`src/rtl/coeff_mult_issue.sv`:
```
// coeff_mult_issue: accepts one polynomial's worth of (a, b) coefficient pairs
// and multiplies each pair into a full-width unsigned product. Products are
// issued in order, with a marker on the last one, toward the modular reducer.
// The datapath is a 2-stage pipeline that stalls as a unit under backpressure.
module coeff_mult_issue #(
  parameter int Q       = 3329,
  parameter int N_COEFF = 256,
  parameter int DW      = 12
) (
  input  logic            clk,
  input  logic            rst_n,
  input  logic            start_i,
  input  logic            in_valid_i,
  output logic            in_ready_o,
  input  logic [DW-1:0]   a_i,
  input  logic [DW-1:0]   b_i,
  output logic            prod_valid_o,
  input  logic            prod_ready_i,
  output logic [2*DW-1:0] product_o,
  output logic            last_o,
  output logic            busy_o,
  output logic            done_o,
  output logic            range_err_o
);

  // One extra bit so that neither counter wraps within a polynomial.
  localparam int CW = $clog2(N_COEFF) + 1;

  typedef enum logic [1:0] {IDLE, RUN, DRAIN} state_e;

  state_e          state_q, state_d;
  logic [CW-1:0]   in_cnt_q, in_cnt_d;
  logic [CW-1:0]   out_cnt_q, out_cnt_d;
  logic            range_err_q, range_err_d;
  logic            done_q, done_d;

  // Stage 1: registered operands and last-pair tag.
  logic            s1_vld_q;
  logic [DW-1:0]   s1_a_q, s1_b_q;
  logic            s1_last_q;

  // Stage 2: registered product and last-product tag.
  logic            s2_vld_q;
  logic [2*DW-1:0] s2_prod_q;
  logic            s2_last_q;

  logic            adv;
  logic            accept;
  logic            prod_hs;
  logic            in_is_last;
  logic            out_is_last;
  logic            op_err;
  logic [2*DW-1:0] mult;

  // The whole pipeline moves when the output slot is empty or being drained.
  assign adv         = !s2_vld_q || prod_ready_i;
  assign in_ready_o  = (state_q == RUN) && adv;
  assign accept      = in_valid_i && in_ready_o;
  assign prod_hs     = s2_vld_q && prod_ready_i;
  assign in_is_last  = (in_cnt_q == CW'(N_COEFF - 1));
  assign out_is_last = (out_cnt_q == CW'(N_COEFF - 1));
  assign op_err      = (a_i >= DW'(Q)) || (b_i >= DW'(Q));
  // Zero-extend before multiplying so the full 2*DW-bit product is kept.
  assign mult        = {{DW{1'b0}}, s1_a_q} * {{DW{1'b0}}, s1_b_q};

  assign prod_valid_o = s2_vld_q;
  assign product_o    = s2_prod_q;
  assign last_o       = s2_last_q & s2_vld_q;
  assign busy_o       = (state_q != IDLE);
  assign done_o       = done_q;
  assign range_err_o  = range_err_q;

  // Next-state logic for the framing FSM, counters and status flags.
  always_comb begin
    state_d     = state_q;
    in_cnt_d    = in_cnt_q;
    out_cnt_d   = out_cnt_q;
    range_err_d = range_err_q;
    done_d      = 1'b0;

    case (state_q)
      IDLE: begin
        if (start_i) begin
          state_d     = RUN;
          in_cnt_d    = '0;
          out_cnt_d   = '0;
          range_err_d = 1'b0;
        end
      end
      RUN: begin
        if (accept) begin
          in_cnt_d = in_cnt_q + CW'(1);
          if (in_is_last) begin
            state_d = DRAIN;
          end
        end
      end
      DRAIN: begin
        if (prod_hs && out_is_last) begin
          state_d = IDLE;
          done_d  = 1'b1;
        end
      end
      default: state_d = IDLE;
    endcase

    if ((state_q != IDLE) && prod_hs) begin
      out_cnt_d = out_cnt_q + CW'(1);
    end
    if (accept && op_err) begin
      range_err_d = 1'b1;
    end
  end

  // Control state: FSM, counters, sticky error, done pulse.
  always_ff @(posedge clk or negedge rst_n) begin
    if (!rst_n) begin
      state_q     <= IDLE;
      in_cnt_q    <= '0;
      out_cnt_q   <= '0;
      range_err_q <= 1'b0;
      done_q      <= 1'b0;
    end else begin
      state_q     <= state_d;
      in_cnt_q    <= in_cnt_d;
      out_cnt_q   <= out_cnt_d;
      range_err_q <= range_err_d;
      done_q      <= done_d;
    end
  end

  // Pipeline valids, tags and the visible product; reset discards in-flight work.
  always_ff @(posedge clk or negedge rst_n) begin
    if (!rst_n) begin
      s1_vld_q  <= 1'b0;
      s1_last_q <= 1'b0;
      s2_vld_q  <= 1'b0;
      s2_prod_q <= '0;
      s2_last_q <= 1'b0;
    end else if (adv) begin
      s1_vld_q  <= accept;
      s1_last_q <= accept && in_is_last;
      s2_vld_q  <= s1_vld_q;
      s2_prod_q <= mult;
      s2_last_q <= s1_last_q;
    end
  end

  // Stage-1 operand capture; qualified by s1_vld_q so no reset is needed.
  always_ff @(posedge clk) begin
    if (accept) begin
      s1_a_q <= a_i;
      s1_b_q <= b_i;
    end
  end

endmodule

```
`config.mk`:
```
export PLATFORM = asap7
export DESIGN_NAME = coeff_mult_issue
export DESIGN_NICKNAME = d
export VERILOG_FILES = /design/src/rtl/coeff_mult_issue.sv
export SDC_FILE = /design/constraint.sdc
export NUM_CORES = 1
export LEC_CHECK = 0
export ABC_AREA = 1
export BUFFER_PORTS_ARGS = -buffer_cell BUFx2_ASAP7_75t_R
export CAP_MARGIN = 5
export CORE_MARGIN = 1.2
export CORE_UTILIZATION = 28
export CORNER = TC
export DETAILED_ROUTE_END_ITERATION = 10
export SYNTH_ARGS = -nofsm -noshare
export SYNTH_HDL_FRONTEND = slang
export SYNTH_SLANG_ARGS = --single-unit
```
`constraint.sdc`:
```
# times in ps, capacitances in fF
create_clock -name clk -period 1030 [get_ports clk]
set_clock_uncertainty 20 [all_clocks]
set_input_delay 103 -clock clk [delete_from_list [all_inputs] [get_ports clk]]
set_output_delay 103 -clock clk [all_outputs]
set_load 2 [all_outputs]
```
==> results of run 1 <==
final cells by class:
| type | count | area (sq um) | share of cell area |
|---|---|---|---|
| multi-input combinational | 639 | 74.9 | 0.603 |
| sequential | 74 | 26.0 | 0.209 |
| inverter | 239 | 10.5 | 0.0845 |
| timing repair buffer | 63 | 4.67 | 0.0376 |
| tap | 148 | 4.32 | 0.0348 |
| tie | 50 | 2.19 | 0.0176 |
| clock buffer | 11 | 1.17 | 0.00940 |
| clock inverter | 5 | 0.452 | 0.00364 |
power groups by stage:
stage	Combinational [W]	Clock [W]	Sequential, W
2_1_floorplan	0.00000177	0	0.0000657
3_3_place_gp	0.00000543	0	0.0000657
3_5_place_dp	0.00000545	0	0.0000657
4_1_cts	0.00000545	0.0000576	0.0000633
5_1_grt	0.00000590	0.0000605	0.0000633
6_report	0.00000540	0.0000562	0.0000633
flip-flops by register name, summed over array words and instances, names as in the netlist:
register      count
done_o            1
in_cnt_q          9
out_cnt_q         9
prod_valid_o      1
product_o        24
range_err_o       1
s1_a_q           12
s1_b_q           12
s1_last_q         1
s1_vld_q          1
s2_last_q         1
state_q           2
through the flow:
stage	setup slack, ps	total power [W]
6_report	169	0.000125
5_1_grt	130	0.000130
4_1_cts	169	0.000126
3_5_place_dp	174	0.0000712
3_3_place_gp	189	0.0000711
2_1_floorplan	244	0.0000675
layout by cell type (no fill, tap or decap), types with 8 or more instances in the layout:
cell	count
INVx1	237
NOR2x1	178
FAx1	93
AO21x1	85
BUFx2	59
XOR2x2	58
AND2x2	55
DFFASRHQNx1	50
TIEHIx1	50
NAND2x1	48
DFFHQNx1	24
AND3x1	21
AO32x1	20
AOI21x1	15
OAI21x1	13
BUFx4	9
OR2x2	8
cells by family after synthesis:
group	after synthesis	synth area share
and+or+nand+nor	328	0.258
adders and majority gates	93	0.166
other	1	0.000382
buffers and inverters	275	0.119
DFF	74	0.227
AOI/OAI and AO/OA	147	0.130
xor gates and xnor gates	71	0.100
routing by layer:
layer / GRT usage / share of wire
M7: 0 / 0
M6: 0 / 0
M5: 0.0111 / 0.017
M4: 0.0139 / 0.078
M3: 0.105 / 0.47
M2: 0.137 / 0.43
worst max-delay path: stages, from the launching register on:
cell and delay, ps:
DFFHQNx1 110, NOR2x1 52, FAx1 71, INVx1 39, NAND3x2 33, INVx1 18
FAx1 38, INVx1 17, XOR2x2 38, FAx1 86, AO22x1 47, AOI21x1 17
OR2x2 24, FAx1 24, NOR2x1 26, NOR3x1 15, AO21x1 33, OA21x2 30
OR3x1 33, NAND3x1 23, XOR2x1 27, AO21x2 21
path summary, 6_finish.rpt:
check	startpoint	depth (start not counted)	end	slack, ps
min	b_i[7]	2	s1_b_q[7]	33
max reg2reg	s1_a_q[1]	21	product_o[21]	169
min in group asynchronous	rst_n	1	out_cnt_q[4]	59
min reg2reg	s1_last_q	1	s1_last_q	36
max in group asynchronous	rst_n	1	in_cnt_q[5]	884
max	s1_a_q[1]	21	product_o[21]	169
synth_stat cells (all sizes together):
cell type	n	area share
AND3	21	0.016
TIEHI	1	0.00038
DFFASRHQN	50	0.17
AO22	2	0.0023
OR3	3	0.0023
OAI21	13	0.013
OR2	8	0.0061
AOI21	15	0.015
XNOR2	7	0.0099
NAND2	48	0.037
BUF	36	0.027
NOR3	2	0.0028
AO21	87	0.067
AOI22	3	0.0038
NOR2	180	0.14
FA	93	0.17
NAND3	5	0.0082
OA211	2	0.0020
AO221	1	0.0013
OR4	5	0.0045
AO32	20	0.020
AND2	56	0.043
XOR2	64	0.090
OA21	3	0.0027
DFFHQN	24	0.061
INV	239	0.092
AOI221	1	0.0018
==> flow_metrics.tcl, run 1 <==
set metrics [dict create \
    cts_tree "built" \
    cts_buffer_depth 2 \
    cts_buffers 9 \
    cp-start-kind "register" \
    crit_arrival_ps 890 \
    ys_types 37 \
    port_buffers 58 \
    intPower_w 0.0000874 \
    hold_path.class "in2reg" \
    first_pass_iters 4 \
    synthToLayoutAreaGrowth_pct 8.43 \
    relSlewSlack 0.275 \
    irDropWorstVdd_uv 338 \
    required_ps 1059 \
    drc 0 \
    syn_area_sq_um 114 \
    ys_seq_area_frac 0.227 \
    p_comb_frac 0.043 \
    htreeDepth 3 \
    power.share.clock 0.450 \
    n_fill_cell 1945 \
    dp_cells 1213 \
    hold_violations 0 \
    power.leakage_nw 126 \
    grt_max_degree 57 \
    grt_overflow 0 \
    fp.coreArea_sq_um 402 \
    wl_m2_um 963 \
    vias 7521 \
    power_density_nw_per_um2 1010 \
    die_w_um 22.6 \
    utilization 0.308 \
    ys_ff_latch 74 \
    rsz0062_at_grt "false" \
    dieArea_sq_um 512 \
    drt-wirelength-per-cell_um 1.81 \
    postCtsSetupRepairBufs 0 \
    syn_avg_cell_area_sq_um 0.116 \
    worst_pin_slew_ps 232 \
    grt_pass1_wl_um 3630 \
    seqPwrFrac 0.507 \
    route.m4.wl_um 174 \
    fin_setup_tns_ps 0 \
    postRouteAntennaNets 0 \
    drive_gt1_frac 0.203 \
    cts_root_buf "BUFx4" \
    start_util 0.284 \
    dr_wl_m3_um 1050 \
    fin_nets 1198 \
    instances_no_fill 1229 \
    outcome "finished clean" \
    die_y_um 22.6 \
    via_per_inst 6.12 \
    cts_sinks 74 \
    syn_inst 989 \
    cap_violations 0 \
    drt_iter0_markers 157 \
    critPathMaxFanout 12 \
    grt.total_usage 0.0547 \
    power_switching_share 0.300 \
    timing.final.crit_period_ps 861 \
    path_class "reg2reg" \
    hold_slack_ps 33.4 \
    power.switching_w 0.0000374 \
    holdBufCountCts 0 \
    detailed_place.area_sq_um 122 \
    drv_slew 0 \
    worstSetupEndpointType "register" \
    period_share 0.836 \
    hpwl_um 1840 \
    yosysWarningCount 1 \
    clock_latency_ps 68 \
    fmax_mhz 1160 \
    gp_congestion 0.570 \
    cts_resized 0 \
    first_global_vias 7248 \
    setup_viol 0 \
    fin_area_sq_um 124 \
    diodes 0 \
    row_count 74 \
    path_clk_slew_ps 29 \
    boundaryPins 59 \
    wirelength_um 2220 \
]
(Power assumes the default switching activity.)
==> inputs of run 2 (changes only) <==
- ABC_AREA: 1 -> 0
- clock period: 1030 -> 880 ps (I/O delays scaled with it)
==> run 2 against run 1 <==
  * Routed wire length decreased by 3.6%
  * First-iteration DRC count increased by 32%
  * Die area increased by 0.18%
==> flow_metrics.tcl, run 2 <==
set metrics [dict create \
    outcome "finished clean" \
    vias 7417 \
    holdBufCountCts 0 \
    syn_avg_cell_area_sq_um 0.122 \
    synth_ff_type "DFFASRHQNx1" \
    mostFrequentLayoutCell "INVx1" \
    path_class "reg2reg" \
    ys_types 41 \
    synth_top_cell_by_area "FAx1" \
    setup_viol 0 \
    row_count 74 \
    clock_latency_ps 67 \
    die_w_um 22.6 \
    grt_overflow 0 \
    first_global_vias 6910 \
    fmax_mhz 1200 \
    port_buffers 58 \
    cp-start-kind "register" \
    syn_area_sq_um 115 \
    yosysMostFrequentCell "INVx1" \
    relSlewSlack 0.202 \
    required_ps 919 \
    die_y_um 22.6 \
    cts_buffer_depth 2 \
    path_clk_slew_ps 26 \
    grt.total_usage 0.0529 \
    ys_ff_latch 74 \
    first_pass_iters 4 \
    most-common-layout-cells "168 x INVx1, 163 x NOR2x1, 93 x FAx1, 60 x AO21x1, 59 x BUFx2" \
    drv_slew 0 \
    syn_inst 939 \
    synth-async-reset-ratio 0.676 \
    start_util 0.285 \
    grt_max_degree 54 \
    drc 0 \
    yosysWarningCount 1 \
    ys_seq_area_frac 0.226 \
    htreeDepth 3 \
    utilization 0.314 \
    fin_setup_tns_ps 0 \
    grt_pass1_wl_um 3520 \
    via_per_inst 6.25 \
    synth_top_area_frac 0.166 \
    synthToLayoutAreaGrowth_pct 10.1 \
    cts_sinks 74 \
    fin_nets 1156 \
    timing.final.crit_period_ps 832 \
    cts_resized 0 \
    dieArea_sq_um 512 \
    synth_common_cells "168 x INVx1, 163 x NOR2x1, 93 x FAx1, 60 x AO21x1, 56 x XNOR2x2" \
    worst_pin_slew_ps 256 \
    hold_path.class "in2reg" \
    diodes 0 \
    synth.area.top_cells "FAx1 17%, DFFASRHQNx1 17%, NOR2x1 12%" \
    regArea_sq_um 26.0 \
    hold_violations 0 \
    largest_reg_flops 24 \
    n_fill_cell 1896 \
    worstSetupEndpointType "register" \
    cts_buffers 9 \
    wirelength_um 2140 \
    drt-wirelength-per-cell_um 1.80 \
    multi_input_area_sq_um 77.7 \
    hpwl_um 1790 \
    cap_violations 0 \
    critPathMaxFanout 7 \
    gp_congestion 0.560 \
    postCtsSetupRepairBufs 0 \
    postRouteAntennaNets 0 \
    cts_tree "built" \
    drive_gt1_frac 0.295 \
    boundaryPins 59 \
    crit_arrival_ps 871 \
    period_share 0.946 \
    drt_iter0_markers 207 \
    cts_root_buf "BUFx4" \
    rsz0062_at_grt "false" \
    fp.coreArea_sq_um 402 \
]
[run 2: changes by cell type in the layout (fill, tap and decap cells not counted), moves of 17 or more]
cell and delta:
AND2x2 -27, AO21x1 -25, AO32x1 -18, BUFx3 +20
INVx1 -69, MAJx2 +18, NAND2x1 -22, OA21x2 +17
OR2x2 +38, OR3x1 +22, XNOR2x2 +50, XOR2x2 -37
[run 2: metal layers]
layer  global-route usage  vias to the layer above  wire [um]
M7                      0                        -          0
M6                      0                        0          0
M5                 0.0118                        0         38
M4                 0.0148                       38        187
M3                 0.0955                      307        967
M2                  0.137                     4239        946
M1                      -                     2833          -
[run 2: final timing paths]
| path | from | end | slack (ps) | cells past startpoint |
|---|---|---|---|---|
| worst max-delay path | s1_a_q[2] | product_o[21] | 48 | 19 |
| worst min-delay path | a_i[8] | s1_a_q[8] | 21 | 2 |
| worst max register to register | s1_a_q[2] | product_o[21] | 48 | 19 |
| worst min register to register | s1_vld_q | prod_valid_o | 33 | 1 |
| max in group asynchronous | rst_n | product_o[5] | 749 | 1 |
| min in group asynchronous | rst_n | out_cnt_q[6] | 42 | 1 |
[run 2: metrics by stage]
step | hold slack (ps) | setup slack [ps] | cell area [sq um] | instances
after floorplan | 34.8 | 82.1 | 117 | 988
after global placement | 37.2 | 61.5 | 124 | 1171
after detailed placement | 37.9 | 50.0 | 124 | 1171
after CTS | 18.1 | 46.5 | 126 | 1187
after global routing | 15.1 | 10.1 | 126 | 1187
final | 21.1 | 47.8 | 126 | 1187
[run 2: final cells by class]
class	count	area share
multi-input combinational	648	0.615
sequential	74	0.206
inverter	168	0.0582
timing repair buffer	83	0.0508
tap	148	0.0342
clock buffer	14	0.0173
tie	50	0.0173
clock inverter	2	0.00115
[run 2: kinds of logic (layout without fill, tap and decap cells)]
logic type	Yosys count	in the layout	synth area share
DFF	74	74	0.226
and+or+nand+nor	323	323	0.250
other	1	50	0.000381
xor gates and xnor gates	79	79	0.111
adders and majority gates	111	111	0.186
buffers and inverters	216	267	0.0959
AOI/OAI and AO/OA	135	135	0.130
[run 2: worst max-delay path, cell delays in order (launching register included)]
cell and delay (ps):
DFFHQNx1 86, NOR2x1 33, FAx1 81, NOR2x1 29, FAx1 64, XNOR2x2 48
FAx1 89, OAI22x1 31, INVx1 12, OA31x2 34, NOR2x1 16, FAx1 28
MAJx2 42, OA221x2 36, AOI211x1 16, OR3x1 29, AOI221x1 37, OR3x1 36
AO21x1 21, OA211x2 35
Power of run 2 is not shown: default switching activity piles up to over one toggle a cycle in this logic, so the estimate is an artifact.
==> inputs of run 3 (changes only) <==
- PLACE_DENSITY_LB_ADDON: default -> 0.2
==> run 3 against run 2 <==
  * Final cell count grew 0.17%
  * Sequential share of layout area grew 0.060 points
  * Register-to-register slack is essentially flat
  * Critical endpoint unchanged
  * Worst setup slack lost 1.3 ps
  * Flip-flop and latch count is the same
==> flow_metrics.tcl, run 3 (synthesized netlist as in run 2, its figures left out) <==
set metrics [dict create \
    hold_path.class "in2reg" \
    gp_congestion 0.559 \
    grt_pass1_wl_um 3670 \
    fin_setup_tns_ps 0 \
    fp.coreArea_sq_um 402 \
    wirelength_um 2250 \
    cts_root_buf "BUFx4" \
    die_w_um 22.6 \
    fin_area_sq_um 126 \
    crit_arrival_ps 874 \
    first_pass_iters 4 \
    cts_sinks 74 \
    r2r_slack_ps 47 \
    cts_tree "built" \
    rr_worst_depth 19 \
    path_class "reg2reg" \
    cp_cell_sequence "NOR2x1 > FAx1 > NOR2x1 > FAx1 > XNOR2x2 > FAx1 > OAI22x1 > INVx1 > OA31x2 > NOR2x1 > FAx1 > MAJx2 > OA221x2 > AOI211x1 > OR3x1 > AOI221x1 > OR3x1 > AO21x1 > OA211x2" \
    n_fill_cell 2005 \
    cp-start-kind "register" \
    hold_slack_ps 20.1 \
    worst_pin_slew_ps 261 \
    fin_nets 1158 \
    regToRegStartpoint "s1_b_q[3]" \
    synthToLayoutAreaGrowth_pct 9.76 \
    first_global_vias 6885 \
    drt-wirelength-per-cell_um 1.89 \
    hold_violations 0 \
    most-common-layout-cells "168 x INVx1, 163 x NOR2x1, 93 x FAx1, 60 x AO21x1, 58 x BUFx2" \
    required_ps 920 \
    port_buffers 58 \
    worstHoldPathCells 2 \
    path_clk_slew_ps 25 \
    hpwl_um 1870 \
    start_util 0.285 \
    relSlewSlack 0.185 \
    mostFrequentLayoutCell "INVx1" \
    setup_viol 0 \
    via_per_inst 6.20 \
    cts_buffers 9 \
    row_count 74 \
    dieArea_sq_um 512 \
    drt_iter0_markers 140 \
    die_y_um 22.6 \
    timing.rr.end "product_o[21]" \
    outcome "finished clean" \
    hold_path.startpoint "b_i[11]" \
    drive_gt1_frac 0.297 \
    critPathMaxStageDelay_ps 87 \
    crit_top_cell "FAx1" \
    clock_latency_ps 68 \
    crit_slowest_cell "DFFHQNx1" \
    largest_reg_flops 24 \
    cts_resized 0 \
    grt_max_degree 54 \
    period_share 0.947 \
    fmax_mhz 1200 \
    cap_violations 0 \
    postRouteAntennaNets 0 \
    drv_slew 0 \
    postCtsSetupRepairBufs 0 \
    htreeDepth 3 \
    grt_overflow 0 \
    cts_buffer_depth 2 \
    holdBufCountCts 0 \
    worstSetupEndpointType "register" \
    drc 0 \
    vias 7367 \
    diodes 0 \
    critPathMaxFanout 7 \
    grt.total_usage 0.0561 \
    rsz0062_at_grt "false" \
    timing.final.crit_period_ps 833 \
    boundaryPins 59 \
    detailed_place.area_sq_um 124 \
    min_to "s1_b_q[11]" \
]
-- run 3: worst max-delay path: cells and delay by family (launching register included) --
family / cells / cell delay [ps]
adder cells (fa/ha/maj): 5 / 304
AO/OA/AOI/OAI: 7 / 210
AND/OR/NAND/NOR: 5 / 142
flip-flops: 1 / 87
XOR/XNOR: 1 / 48
buffers and inverters: 1 / 12
-- run 3: worst max path at each step --
stage,from,endpoint
after CTS,s1_b_q[3],product_o[21]
after detailed placement,s1_b_q[3],product_o[21]
after floorplan,s1_a_q[2],product_o[21]
final,s1_b_q[3],product_o[21]
after global routing,s1_b_q[3],product_o[21]
after global placement,s1_b_q[3],product_o[21]
-- run 3: final cells by class --
cell class,count,area (sq um),share of cell area
multi-input cells,648,77.7,0.617
flip-flops and latches,74,26.0,0.206
repair buffers,85,6.65,0.0528
clock buffers,12,1.44,0.0115
clock inverters,4,0.292,0.00232
well taps,148,4.32,0.0343
tie cells,50,2.19,0.0174
inverters,168,7.35,0.0584
-- run 3: routing by layer --
layer	wire length, um	global-route usage
M7	0	0
M6	0	0
M5	49	0.0159
M4	119	0.0114
M3	977	0.0970
M2	1110	0.152
-- run 3: metrics by stage --
step | utilization | std cells | setup WS [ps]
after global routing | 0.313 | 1189 | 5.57
after floorplan | - | 988 | 82.1
after CTS | 0.313 | 1189 | 40.3
after detailed placement | 0.308 | 1173 | 44.5
after global placement | 0.308 | 1173 | 52.0
final | 0.313 | 1189 | 46.5
Power of run 3 is left out for the same reason.
